### config.mk
export PLATFORM = asap7
export DESIGN_NAME = motor_drive_sequencer
export DESIGN_NICKNAME = d
export VERILOG_FILES = /design/src/rtl/motor_pkg.sv /design/src/rtl/motor_drive_sequencer_pwm.sv /design/src/rtl/motor_drive_sequencer.sv
export SDC_FILE = /design/constraint.sdc
export NUM_CORES = 1
export LEC_CHECK = 0
export BUFFER_PORTS_ARGS = -buffer_cell BUFx2_ASAP7_75t_R
export CAP_MARGIN = 30
export CORE_UTILIZATION = 28
export CORNER = BC
export DETAILED_ROUTE_END_ITERATION = 6
export GPL_ROUTABILITY_DRIVEN = 1
export PLACE_DENSITY = 0.57
export SYNTH_ARGS = -nofsm -noshare
export SYNTH_HDL_FRONTEND = slang
export SYNTH_SLANG_ARGS = --single-unit
### constraint.sdc
# times in ps, capacitances in fF
create_clock -name clk -period 270 [get_ports clk]
set_input_delay 13.5 -clock clk [delete_from_list [all_inputs] [get_ports clk]]
set_output_delay 13.5 -clock clk [all_outputs]
set_load 0.5 [all_outputs]
### src/rtl/motor_pkg.sv
`default_nettype none
// ============================================================================
// motor_pkg : shared types and op-to-side mapping for motor_drive_sequencer
// Revision  : 1.0 - initial release
// ============================================================================
package motor_pkg;

  typedef enum logic [2:0] {
    OP_STOP   = 3'd0,
    OP_FWD    = 3'd1,
    OP_REV    = 3'd2,
    OP_TURN_L = 3'd3,
    OP_TURN_R = 3'd4
  } op_e;

  typedef enum logic [1:0] {
    ST_IDLE  = 2'd0,
    ST_RUN   = 2'd1,
    ST_COAST = 2'd2
  } state_e;

  // Bit order is {in1/in3, in2/in4} of one bridge half.
  typedef enum logic [1:0] {
    DIR_OFF = 2'b00,
    DIR_FWD = 2'b10,
    DIR_REV = 2'b01
  } dir_e;

  typedef struct packed {
    dir_e left;
    dir_e right;
  } side_pair_t;

  // Unknown op codes fall through to the all-off pair, i.e. behave as STOP.
  function automatic side_pair_t op_to_sides(input logic [2:0] op);
    side_pair_t s;
    s.left  = DIR_OFF;
    s.right = DIR_OFF;
    case (op)
      OP_FWD:    begin s.left = DIR_FWD; s.right = DIR_FWD; end
      OP_REV:    begin s.left = DIR_REV; s.right = DIR_REV; end
      OP_TURN_L: begin s.left = DIR_REV; s.right = DIR_FWD; end
      OP_TURN_R: begin s.left = DIR_FWD; s.right = DIR_REV; end
      default:   ;
    endcase
    return s;
  endfunction

  function automatic logic is_reversal(input dir_e cur, input dir_e nxt);
    return ((cur == DIR_FWD) && (nxt == DIR_REV)) ||
           ((cur == DIR_REV) && (nxt == DIR_FWD));
  endfunction

endpackage
`default_nettype wire

### src/rtl/motor_drive_sequencer_pwm.sv
`default_nettype none
// ============================================================================
// motor_pwm : free-running PWM counter with duty compare against shared speed
// Revision  : 1.0 - initial release
// ============================================================================
module motor_pwm
  import motor_pkg::*;
#(
  parameter int PWM_BITS = 8
) (
  input  logic                clk,
  input  logic                rst_n,
  input  logic [PWM_BITS-1:0] speed,
  output logic                pwm_hit
);

  logic [PWM_BITS-1:0] cnt_q, cnt_d;

  always_comb cnt_d = cnt_q + PWM_BITS'(1);

  always_ff @(posedge clk or negedge rst_n) begin
    if (!rst_n) cnt_q <= '0;
    else        cnt_q <= cnt_d;
  end

  assign pwm_hit = (cnt_q < speed);

endmodule
`default_nettype wire

### src/rtl/motor_drive_sequencer.sv
`default_nettype none
// ============================================================================
// motor_drive_sequencer : command sequencer driving two L298N H-bridges
// Revision              : 1.0 - initial release
// ============================================================================
module motor_drive_sequencer
  import motor_pkg::*;
#(
  parameter int PWM_BITS   = 8,
  parameter int TICK_DIV   = 1000,
  parameter int DEAD_TICKS = 50
) (
  input  logic                clk,
  input  logic                rst_n,
  input  logic                e_stop,
  input  logic                cmd_valid,
  output logic                cmd_ready,
  input  logic [2:0]          cmd_op,
  input  logic [PWM_BITS-1:0] cmd_speed,
  input  logic [15:0]         cmd_duration,
  output logic                busy,
  output logic                done,
  output logic                drv1_motor_a_en,
  output logic                drv1_motor_b_en,
  output logic                drv2_motor_a_en,
  output logic                drv2_motor_b_en,
  output logic                drv1_motor_a_in1,
  output logic                drv1_motor_a_in2,
  output logic                drv1_motor_b_in3,
  output logic                drv1_motor_b_in4,
  output logic                drv2_motor_a_in1,
  output logic                drv2_motor_a_in2,
  output logic                drv2_motor_b_in3,
  output logic                drv2_motor_b_in4
);

  localparam int PRE_W  = $clog2(TICK_DIV);
  localparam int DEAD_W = $clog2(DEAD_TICKS + 1);
  localparam logic [PRE_W-1:0]  PRE_LAST  = PRE_W'(TICK_DIV - 1);
  localparam logic [DEAD_W-1:0] DEAD_LOAD = DEAD_W'(DEAD_TICKS);

  state_e              state_q, state_d;
  dir_e                left_q, left_d, right_q, right_d;
  logic [PWM_BITS-1:0] speed_q, speed_d;
  logic [15:0]         dur_q, dur_d;
  logic                timed_q, timed_d;
  logic [PRE_W-1:0]    pre_q, pre_d;
  logic [DEAD_W-1:0]   coast_q, coast_d;
  logic [7:0]          pins_q, pins_d;
  logic [3:0]          en_q, en_d;
  logic                busy_q, busy_d;
  logic                ready_q, ready_d;
  logic [1:0]          exp_sr_q, exp_sr_d;
  logic                done_q, done_d;

  logic       w_tick, w_accept, w_new_stop, w_expire, w_expired, w_run, w_hit;
  side_pair_t w_new;

  motor_pwm #(.PWM_BITS(PWM_BITS)) u_pwm (
    .clk     (clk),
    .rst_n   (rst_n),
    .speed   (speed_q),
    .pwm_hit (w_hit)
  );

  assign w_tick     = (pre_q == PRE_LAST);
  assign w_accept   = cmd_valid && ready_q && !e_stop;
  assign w_new      = op_to_sides(cmd_op);
  assign w_new_stop = (w_new.left == DIR_OFF) || (cmd_speed == '0);
  assign w_expire   = w_tick && timed_q && (dur_q == 16'd1);

  always_comb begin
    state_d   = state_q;
    left_d    = left_q;
    right_d   = right_q;
    speed_d   = speed_q;
    dur_d     = dur_q;
    timed_d   = timed_q;
    coast_d   = coast_q;
    w_expired = 1'b0;
    pre_d     = w_tick ? '0 : pre_q + PRE_W'(1);
    if (timed_q && w_tick && (dur_q != 16'd0)) dur_d = dur_q - 16'd1;
    if ((state_q == ST_COAST) && w_tick) coast_d = coast_q - DEAD_W'(1);

    if (e_stop) begin
      state_d = ST_IDLE;
    end else if (w_accept) begin
      pre_d = '0;
      if (w_new_stop) begin
        state_d = ST_IDLE;
      end else begin
        left_d  = w_new.left;
        right_d = w_new.right;
        speed_d = cmd_speed;
        dur_d   = cmd_duration;
        timed_d = (cmd_duration != 16'd0);
        // The duration keeps counting through the coast, so it is measured from acceptance.
        if ((state_q == ST_RUN) &&
            (is_reversal(left_q, w_new.left) || is_reversal(right_q, w_new.right))) begin
          state_d = ST_COAST;
          coast_d = DEAD_LOAD;
        end else begin
          state_d = ST_RUN;
        end
      end
    end else if ((state_q != ST_IDLE) && w_expire) begin
      state_d   = ST_IDLE;
      w_expired = 1'b1;
    end else if ((state_q == ST_COAST) && w_tick && (coast_q == DEAD_W'(1))) begin
      state_d = ST_RUN;
    end
  end

  always_comb begin
    w_run    = (state_q == ST_RUN);
    pins_d   = w_run ? {left_q, left_q, right_q, right_q} : 8'h00;
    en_d     = {4{w_run && w_hit}} &
               {(left_q != DIR_OFF), (left_q != DIR_OFF), (right_q != DIR_OFF), (right_q != DIR_OFF)};
    busy_d   = (state_q != ST_IDLE);
    ready_d  = (state_d != ST_COAST) && !e_stop;
    // Two stages so done lands one cycle after the pins have gone off.
    exp_sr_d = {exp_sr_q[0], w_expired};
    done_d   = exp_sr_q[1];
  end

  always_ff @(posedge clk or negedge rst_n) begin
    if (!rst_n) begin
      state_q  <= ST_IDLE;
      left_q   <= DIR_OFF;
      right_q  <= DIR_OFF;
      speed_q  <= '0;
      dur_q    <= '0;
      timed_q  <= 1'b0;
      pre_q    <= '0;
      coast_q  <= '0;
      pins_q   <= '0;
      en_q     <= '0;
      busy_q   <= 1'b0;
      ready_q  <= 1'b1;
      exp_sr_q <= '0;
      done_q   <= 1'b0;
    end else begin
      state_q  <= state_d;
      left_q   <= left_d;
      right_q  <= right_d;
      speed_q  <= speed_d;
      dur_q    <= dur_d;
      timed_q  <= timed_d;
      pre_q    <= pre_d;
      coast_q  <= coast_d;
      pins_q   <= pins_d;
      en_q     <= en_d;
      busy_q   <= busy_d;
      ready_q  <= ready_d;
      exp_sr_q <= exp_sr_d;
      done_q   <= done_d;
    end
  end

  assign cmd_ready        = ready_q;
  assign busy             = busy_q;
  assign done             = done_q;
  assign drv1_motor_a_en  = en_q[3];
  assign drv1_motor_b_en  = en_q[2];
  assign drv2_motor_a_en  = en_q[1];
  assign drv2_motor_b_en  = en_q[0];
  assign drv1_motor_a_in1 = pins_q[7];
  assign drv1_motor_a_in2 = pins_q[6];
  assign drv1_motor_b_in3 = pins_q[5];
  assign drv1_motor_b_in4 = pins_q[4];
  assign drv2_motor_a_in1 = pins_q[3];
  assign drv2_motor_a_in2 = pins_q[2];
  assign drv2_motor_b_in3 = pins_q[1];
  assign drv2_motor_b_in4 = pins_q[0];

endmodule
`default_nettype wire

* After elaboration in Yosys (flattened, before gate mapping)
Cells that the tools add are included.
Operators by class: reduce and logical (&&, ||, !) cells 28, multiplexer cells 23, bitwise gates (word level) 3, order comparisons 1, eq/ne operators 18, add/subtract/negate cells 4
Operator list (number):
- two-way mux 16 bit | 4
- nonzero test 16 bit | 2
- two-way mux 10 bit | 3
- two-way mux 6 bit | 5
- == test 16 x 1 -> 1 bit, second input constant | 1
- one-hot mux 4 bit (4 select lines) | 1
- subtractor 16 x 1 -> 16 bit, second input constant | 1
- logical AND 1 bit | 15
- two-way mux 2 bit | 6
- adder 10 x 1 -> 10 bit, second input constant | 1
- == test 10 bit, second input constant | 1
- == test 2 x 1 -> 1 bit, second input constant | 5
- == test 2 bit, second input constant | 5
- adder 8 x 1 -> 8 bit, second input constant | 1
- logical NOT 8 bit | 1
- less-than comparator 8 bit | 1
- two-way mux 8 bit | 1
- == test 3 x 2 -> 1 bit, second input constant | 2
- == test 6 x 1 -> 1 bit, second input constant | 1
- nonzero test 2 bit | 3
- subtractor 6 x 1 -> 6 bit, second input constant | 1
- bitwise AND 4 bit | 1
- logical OR 1 bit | 4
- == test 3 x 1 -> 1 bit, second input constant | 1
- other kinds (7) | 10
Storage, ports and cells: logic and storage cells 92, output and inout bits 15, register bits 72

* Depth between registers and ports, before layout
Gate-level depths: netlist of the first run.
depth in word-level cells 13, gate-level depth with buffers 7, mapped depth without buffers 6

* Hierarchy
Synthesis of the first run repeated with hierarchy kept, for this count alone.
Unflattened totals: cell total of the unflattened synthesis 353, area total of the unflattened synthesis 52.488 um^2
Modules (own cells, without submodules):
- motor_drive_sequencer | cells an instance 319, area an instance 46.379 um^2, times used 1
- motor_pwm | cells an instance 34, area an instance 6.109 um^2, times used 1

* Worst setup path after synthesis of the first run
OpenSTA, ideal clock, no wires.
kind reg2reg, start register pre_q[0], end register dur_q[13], data arrival time 216.4 ps, path slack 38.9 ps, stages on the path, launching flop included 8, data required time 255.4 ps, setup time 14.6 ps, cells stage by stage DFFASRHQNx1 > OR4x2 > OR5x1 > BUFx6f > AOI21x1 > AND4x1 > XNOR2x1 > AO21x2
Between the ends: word-level cells in the longest chain between the ends 7
RTL lines:
- start, declared | RTL line motor_drive_sequencer.sv:47 | logic [PRE_W-1:0] pre_q, pre_d;
- start signal, assigned | RTL line motor_drive_sequencer.sv:149 | pre_q <= pre_d;
- == test 10 bit (*) | RTL line motor_drive_sequencer.sv:66 | assign w_tick = (pre_q == PRE_LAST);
- logical AND 1 bit (*) (2 in series) | RTL line motor_drive_sequencer.sv:82 | if (timed_q && w_tick && (dur_q != 16'd0)) dur_d = dur_q - 16'd1;
- two-way mux 16 bit (*) | RTL line motor_drive_sequencer.sv:82
- two-way mux 16 bit | RTL line motor_drive_sequencer.sv:89 | if (w_new_stop) begin
- two-way mux 16 bit | RTL line motor_drive_sequencer.sv:87 | end else if (w_accept) begin
- two-way mux 16 bit (*) | RTL line motor_drive_sequencer.sv:85 | if (e_stop) begin
- end signal, assigned | RTL line motor_drive_sequencer.sv:147 | dur_q <= dur_d;
- end, declared | RTL line motor_drive_sequencer.sv:45 | logic [15:0] dur_q, dur_d;
Mark *: on every way between the ends. The rest lies on a longest branch, timed or not. A chain may end at the register's enable or synchronous reset.

* Worst setup path in the final report of the first run
start register pre_q[2], end register dur_q[13]
Same word-level chain as after synthesis.

==> impl_results.md, run 1 <==
* H-tree depth at 3
* Synth cell types at 37
* Place WS at 23.1 ps
* Outcome: completed
* Sequential share of the synthesized area at 47.5%
* Reg2reg setup slack at about 18 ps
* Fillers at roughly 910
* Gp weighted congestion at 0.545
* Overall global routing resource usage at ~5.1%
* First DRT Iteration DRCs at 65
* Final Hold Vio Count at 0
* Crit path to: dur_q[13]$_DFF_PN0_
* Total wire length at between 900 and 1000 um
* Vias at 3565
* Max Root-Sink Buffers at 2
* Post-Syn Area at 52.7 sq um
* Min Hold Slack at around 0.63 ps
* Worst Tran Pin Value at ~170 ps
* Synth Warn # at 1
* CTS tree: done
* CP max FO at 6
* DIE WIDTH at 15.7 um
* TritonRoute pass-1 iters at 3
* Core area at ~180 sq um
* IO buf count at between 40 and 50
* Fraction of layout cells with a size suffix above 1 at roughly 39%
* DP Area at 61.2 sq um
* Die Area at 247 sq um
* Worst skew pair latency at 47 ps
* IO Count at 46
* Area share of the largest cell type after synthesis at a little under half
* Design Area, Final at between 60 and 70 sq um
* Largest net degree at the start of global routing at 46
* FF+latch count, synth at 66
* Period utilisation layout at 93.4%
* Critical Path Start: pre_q[2]$_DFF_PN0_
* Yosys top cell by area: DFFASRHQNx1
* Worst rel slew slack at a little under half
* Clk slew on worst S/H paths at roughly 16 ps
* Worst Path Required at slightly above 300 ps
* Max Cap Violations at 0
* Chip height at approximately 16 um
* Number of global-route vias before repair at around 3500
* Pwr/cell area at 14800 nW/um^2
* Antenna diode count at 0
* Post-CTS setup buffers at 0
* Synthesized instance count at 346
* Final setup fails at 0
* Crit path launch type: flop
* Rows at 50
* Layout Cells excl Fill at 604
* Post-DP HPWL at 720 um
* Layout Nets at between 500 and 600
* First-pass GRT wire length at about 1600 um
* Routed len/inst at around 1.6 um
* CP Data Arrival Time at approximately 280 ps
* CTS Buf Count at 9
* Resized cells post-CTS at 0
* P&R area growth vs syn at 25.4%
* R2R depth at 6
* VDD IR max at a little over 3 mV
* Post-Syn Area per Cell at around 0.15 sq um
* LEAKAGE at around 33 nW
* RSZ-0062 raised after global routing: false
* Detail Route Antenna Nets at 0
* Worst flop-to-flop path endpoint: dur_q[13]$_DFF_PN0_
* TNS Setup at 0 ps
* Area of the multi-input gates at between 20 and 25 sq um
* Critical path endpoint category: flop
* CTS root buf: BUFx4
* Clock Skew at 2.87 ps
* Final worst slack at 17.8 ps
* Tmin final at 252 ps
* Crit Path Category: flop to flop
* Fmax at slightly below 4000 MHz
* HP Class: input port to asynchronous set/reset pin
* Vias per cell at 5.90
* Sequential cell area at between 20 and 30 sq um
* Remaining DRCs at 0
* Initial Util at between 20 and 30%
* Final Max Slew Viols at 0
* Inst Count DP at about 550
* Total congestion overflow at 0
* CTS Sinks at 66
* Reg2reg start: pre_q[2]$_DFF_PN0_
* Largest cells by area after synthesis: DFFASRHQNx1 (47%), XNOR2x2 (6.7%), AND2x2 (4.1%)
worst max-delay path: stages, from the launching register on:
cell         delay (ps)
DFFASRHQNx1          50
OR4x2                40
OR5x1                53
AOI21x1              31
AND4x1               29
XNOR2x1              17
AO21x2               17
logic make-up after synthesis:
logic type	synth area share, %
other cells	0.0830
flops	47.5
simple gates	27.2
fa+ha+maj	0.498
xor+xnor	9.18
buf+inv	5.37
compound gates	10.2
metal layers:
metal  vias up  GRT usage (%)  routed length, um
M6           0              0                  0
M7           -              0                  0
M4          33           1.33                 64
M3         138           9.53                457
M2        1981           11.9                429
M5           0           2.15                 34
M1        1413              -                  -
how the worst min path moves through the flow:
stage                     cells past startpoint                   end
after floorplan                               0   cmd_ready$_DFF_PN1_
after global placement                        2   cmd_ready$_DFF_PN1_
after detailed placement                      2   cmd_ready$_DFF_PN1_
after CTS                                     4  state_q[0]$_DFF_PN0_
after global routing                          4    dur_q[8]$_DFF_PN0_
final                                         2   pins_q[5]$_DFF_PN0_
power breakdown:
group	switching, mW	internal [mW]
clock	0.129	0.160
combinational	0.107	0.155
sequential	0.0712	0.359
metrics by stage:
step	util [%]	power, mW
global placement	33.2	0.681
detailed placement	33.2	0.685
global route	35.8	1.01
finish	35.8	0.981
CTS	35.8	0.987
floorplan	-	0.635
cell usage after synthesis:
cell         number
AND2x2           25
AO22x1            1
AND4x1            8
XNOR2x1           2
NAND2x1          19
OAI21x1           4
MAJx2             2
AO21x1           19
OR2x4             1
OR2x2             7
DFFASRHQNx1      66
OR4x2             1
XOR2x2            6
BUFx2            14
OA21x2            9
AOI221x1          2
NOR3x1            5
NOR2x1            9
OR3x4             1
AOI22x1           1
XNOR2x2          22
OR4x1            15
AND3x1           22
NOR3x2            1
AO21x2            5
INVx1            38
AND5x2            2
OR5x1             4
TIEHIx1           1
AND4x2            1
BUFx6f            1
OA211x2           4
AOI21x1           4
AO222x2           1
AND5x1            2
NAND3x1           2
OR3x1            19
area by class of cell:
type	instances	area share [%]
Timing Repair Buffer	94	10.7
Tie cell	66	4.37
Multi-Input combinational cell	226	37.5
Tap cell	100	4.41
Clock buffer	13	2.56
Clock inverter	1	0.110
Inverter	38	2.51
Sequential cell	66	37.8
registers in the layout (all words and copies together), names as in the netlist, 4 cells and up:
register / flops
speed_q: 8
pins_q: 4
dur_q: 16
coast_q: 6
u_pwm.cnt_q: 8
pre_q: 10
cell usage in the layout (no fill, tap or decap), drive strengths merged, types with 6 or more instances in the layout:
master,instances
OA21,9
NOR2,9
AND3,22
XNOR2,24
NOR3,6
AND4,9
INV,39
TIEHI,66
AND2,25
DFFASRHQN,66
AO21,24
NAND2,19
BUF,107
OR4,16
OR3,20
OR2,8
XOR2,6
repair_timing:
action                     in CTS  in global routing
setup endpoints to repair       0                  0
hold buffers                   43                  0
hold endpoints to repair       41                  0
Note: power is estimated with default switching activity, not from simulation.
==> run 2: changes to the inputs <==
BUFFER_PORTS_ARGS = default   (was -buffer_cell BUFx2_ASAP7_75t_R)
DONT_BUFFER_PORTS = 1   (was default)
PLACE_DENSITY = 0.56   (was 0.57)
clock period = 230 ps   (was 270 ps; I/O delays follow)
==> run 2 against run 1 <==
Compared with the run above:
- die area unchanged
- routed wire length increased by 6.3%
- design area increased by 3.4%
- register-to-register slack got worse by 15 ps
- first-iteration DRC count increased by 26%
- sequential cell count unchanged
- cell count increased by 3.5%
- sequential share of layout area decreased by 1.3 points
- sequential power increased by 13%
- worst hold slack improved by 1.8 ps
==> impl_results.md, run 2 (synthesis gave the netlist of run 1 again) <==
* IO buf count at 0 (-100%)
* DP Area at 59.4 sq um (-2.9%)
* Overall global routing resource usage at 5.34% (+0.28 points)
* Reg2reg start: pre_q[1]$_DFF_PN0_
* Pint at 860 uW (+28%)
* Worst Tran Pin Value at 102 ps (-71.1 ps)
* M3 Wirelength at 503 um (+10%)
* Crit path launch type: flop
* Hold wc startpoint: cmd_speed[7]
* Clock share of power at 29.9% (+0.4 points)
* First DRT Iteration DRCs at 82 (+26%)
* Hold Path Depth at 4
* Outcome: completed
* Layout Nets at 551 (+3.6%)
* Crit Path Category: flop to flop
* RSZ-0062 raised after global routing: true
* Worst skew pair latency at 46 ps (about the same)
* Initial Util at 28.6% (unchanged)
* First-pass GRT wire length at 1680 um (+4.5%)
* Final Max Slew Viols at 0 (unchanged)
* Place WS at 8.06 ps (-15.1 ps)
* IO Count at 46 (unchanged)
* Most frequent cells in the layout: BUFx2 (92), DFFASRHQNx1 (66), TIEHIx1 (66)
* HP Class: input port to flop
* Total congestion overflow at 0 (unchanged)
* Total wire length at 1050 um (+6.3%)
* Rows at 50 (unchanged)
* Max FFs per register at 16 (unchanged)
* P&R area growth vs syn at 29.7%
* Fillers at 872 (-4.1%)
* Clock Skew at 3.08 ps (+0.210 ps)
* Remaining DRCs at 0 (unchanged)
* Gp weighted congestion at 0.537 (-1.4%)
* Tmin final at 227 ps (-25.1 ps)
* Chip height at 15.7 um (unchanged)
* Routed len/inst at 1.68 um (+2.7%)
* Post-DP HPWL at 737 um (+2.4%)
* CTS Buf Count at 9 (unchanged)
* Vias at 3762 (+5.5%)
* CTS Sinks at 66 (unchanged)
* Worst flop-to-flop path endpoint: dur_q[14]$_DFF_PN0_
* CTS root buf: BUFx4
* DIE WIDTH at 15.7 um (unchanged)
* Finished Core Util at 37.1% (+1.2 points)
* Pwr/cell area at 18000 nW/um^2 (+21%)
* Vias per cell at 6.02 (+2.0%)
* Fraction of layout cells with a size suffix above 1 at 41.5% (+2.6 points)
* R2R depth at 8 (+2)
* Gate power share at 30.5% (+3.8 points)
* Min Hold Slack at 2.38 ps (+1.75 ps)
* Fmax at 4410 MHz (+11%)
* VDD IR max at 4.03 mV (+33%)
* Detail Route Antenna Nets at 0 (unchanged)
* Max Root-Sink Buffers at 2 (unchanged)
* Commonest non-fill, non-tap cell in the layout: BUFx2
* Max Cap Violations at 0 (unchanged)
* Layout Cells excl Fill at 625 (+3.5%)
* Antenna diode count at 0 (unchanged)
* TritonRoute pass-1 iters at 4 (+1)
* Clk slew on worst S/H paths at 16 ps (about the same)
* Design Area, Final at 68.4 sq um (+3.4%)
* Final setup fails at 0 (unchanged)
* Final worst slack at 2.99 ps (-14.9 ps)
* H-tree depth at 3 (unchanged)
* Critical path endpoint category: flop
* Inst Count DP at 519 (-5.1%)
* Detail Route M4 WL at 71 um (+11%)
* CP Data Arrival Time at 259 ps (-26 ps)
* CP max FO at 3 (-3)
* Worst Path Required at 262 ps (-41 ps)
* Largest regs: dur_q x16, pre_q x10
* Largest net degree at the start of global routing at 67 (+46%)
* Number of global-route vias before repair at 3636 (+3.9%)
* Switching share of total power at 30.1% (-1.2 points)
* WHS Endpoint: speed_q[7]$_DFFE_PN0P_
* Switching power at 370 uW (+21%)
* WL M2 at 443 um (+3.3%)
* Worst rel slew slack at 68.3% (+22 points)
* Core area at 184 sq um (unchanged)
* Final Hold Vio Count at 0 (unchanged)
* Reg2reg setup slack at 3 ps (-15 ps)
* CTS tree: done
* Post-CTS setup buffers at 0 (unchanged)
* Sequential share of power at 39.5% (-4.3 points)
* Biggest register: dur_q
* Die Area at 247 sq um (unchanged)
* LEAKAGE at 36.1 nW (+8.0%)
* Period utilisation layout at 98.7% (+5.3 points)
==> run 2: cell types whose count changed in the layout (fill, tap and decap cells not counted), sizes merged <==
cell and delta:
BUF +22, INV -1
==> run 2: repair_timing <==
action	4_1_cts	5_1_grt
endpoints found under the hold margin	99	39
resized for setup	0	1
setup endpoints to repair	0	2
hold buffers	80	9
==> run 2: critical path: stages (launching register included) <==
cell and delay (ps):
DFFASRHQNx1 44, OR4x2 34, OR5x1 35, BUFx3 21, OR3x1 23, OR3x1 22, OA21x2 13, BUFx2 14
OAI21x1 5
==> run 2: power groups by stage <==
stage	Clock [mW]	Sequential, mW	Combinational [mW]
2_1_floorplan	0	0.503	0.242
3_3_place_gp	0	0.494	0.310
3_5_place_dp	0	0.495	0.312
4_1_cts	0.376	0.487	0.369
5_1_grt	0.387	0.492	0.393
6_report	0.368	0.486	0.376
==> run 2: routing by layer <==
layer,up-vias,global-route usage [%]
M7,-,0
M6,0,0
M5,2,1.72
M4,36,1.67
M3,161,10.3
M2,2109,12.4
M1,1454,-
==> run 2: how the worst max path moves through the flow <==
| stage | from | to | cells after the start |
|---|---|---|---|
| finish | pre_q[1]$_DFF_PN0_ | dur_q[14]$_DFF_PN0_ | 8 |
| global route | pre_q[0]$_DFF_PN0_ | dur_q[14]$_DFF_PN0_ | 8 |
| floorplan | pre_q[0]$_DFF_PN0_ | dur_q[13]$_DFF_PN0_ | 7 |
| global placement | pre_q[0]$_DFF_PN0_ | dur_q[5]$_DFF_PN0_ | 7 |
| detailed placement | pre_q[1]$_DFF_PN0_ | dur_q[5]$_DFF_PN0_ | 7 |
| CTS | pre_q[1]$_DFF_PN0_ | dur_q[8]$_DFF_PN0_ | 8 |
==> run 2: per-stage QoR <==
step	total power [mW]	TNS [ps]
finish	1.23	0
global route	1.27	-1.58
CTS	1.23	0
detailed placement	0.807	0
global placement	0.804	0
floorplan	0.745	0
==> run 2: cell type report <==
| class | count | area [sq um] | area share [%] |
|---|---|---|---|
| Sequential cell | 66 | 25.0 | 36.6 |
| Tap cell | 100 | 2.92 | 4.26 |
| Clock buffer | 16 | 2.01 | 2.94 |
| Inverter | 38 | 1.66 | 2.43 |
| Multi-Input combinational cell | 226 | 24.9 | 36.5 |
| Timing Repair Buffer | 113 | 8.94 | 13.1 |
| Tie cell | 66 | 2.89 | 4.22 |
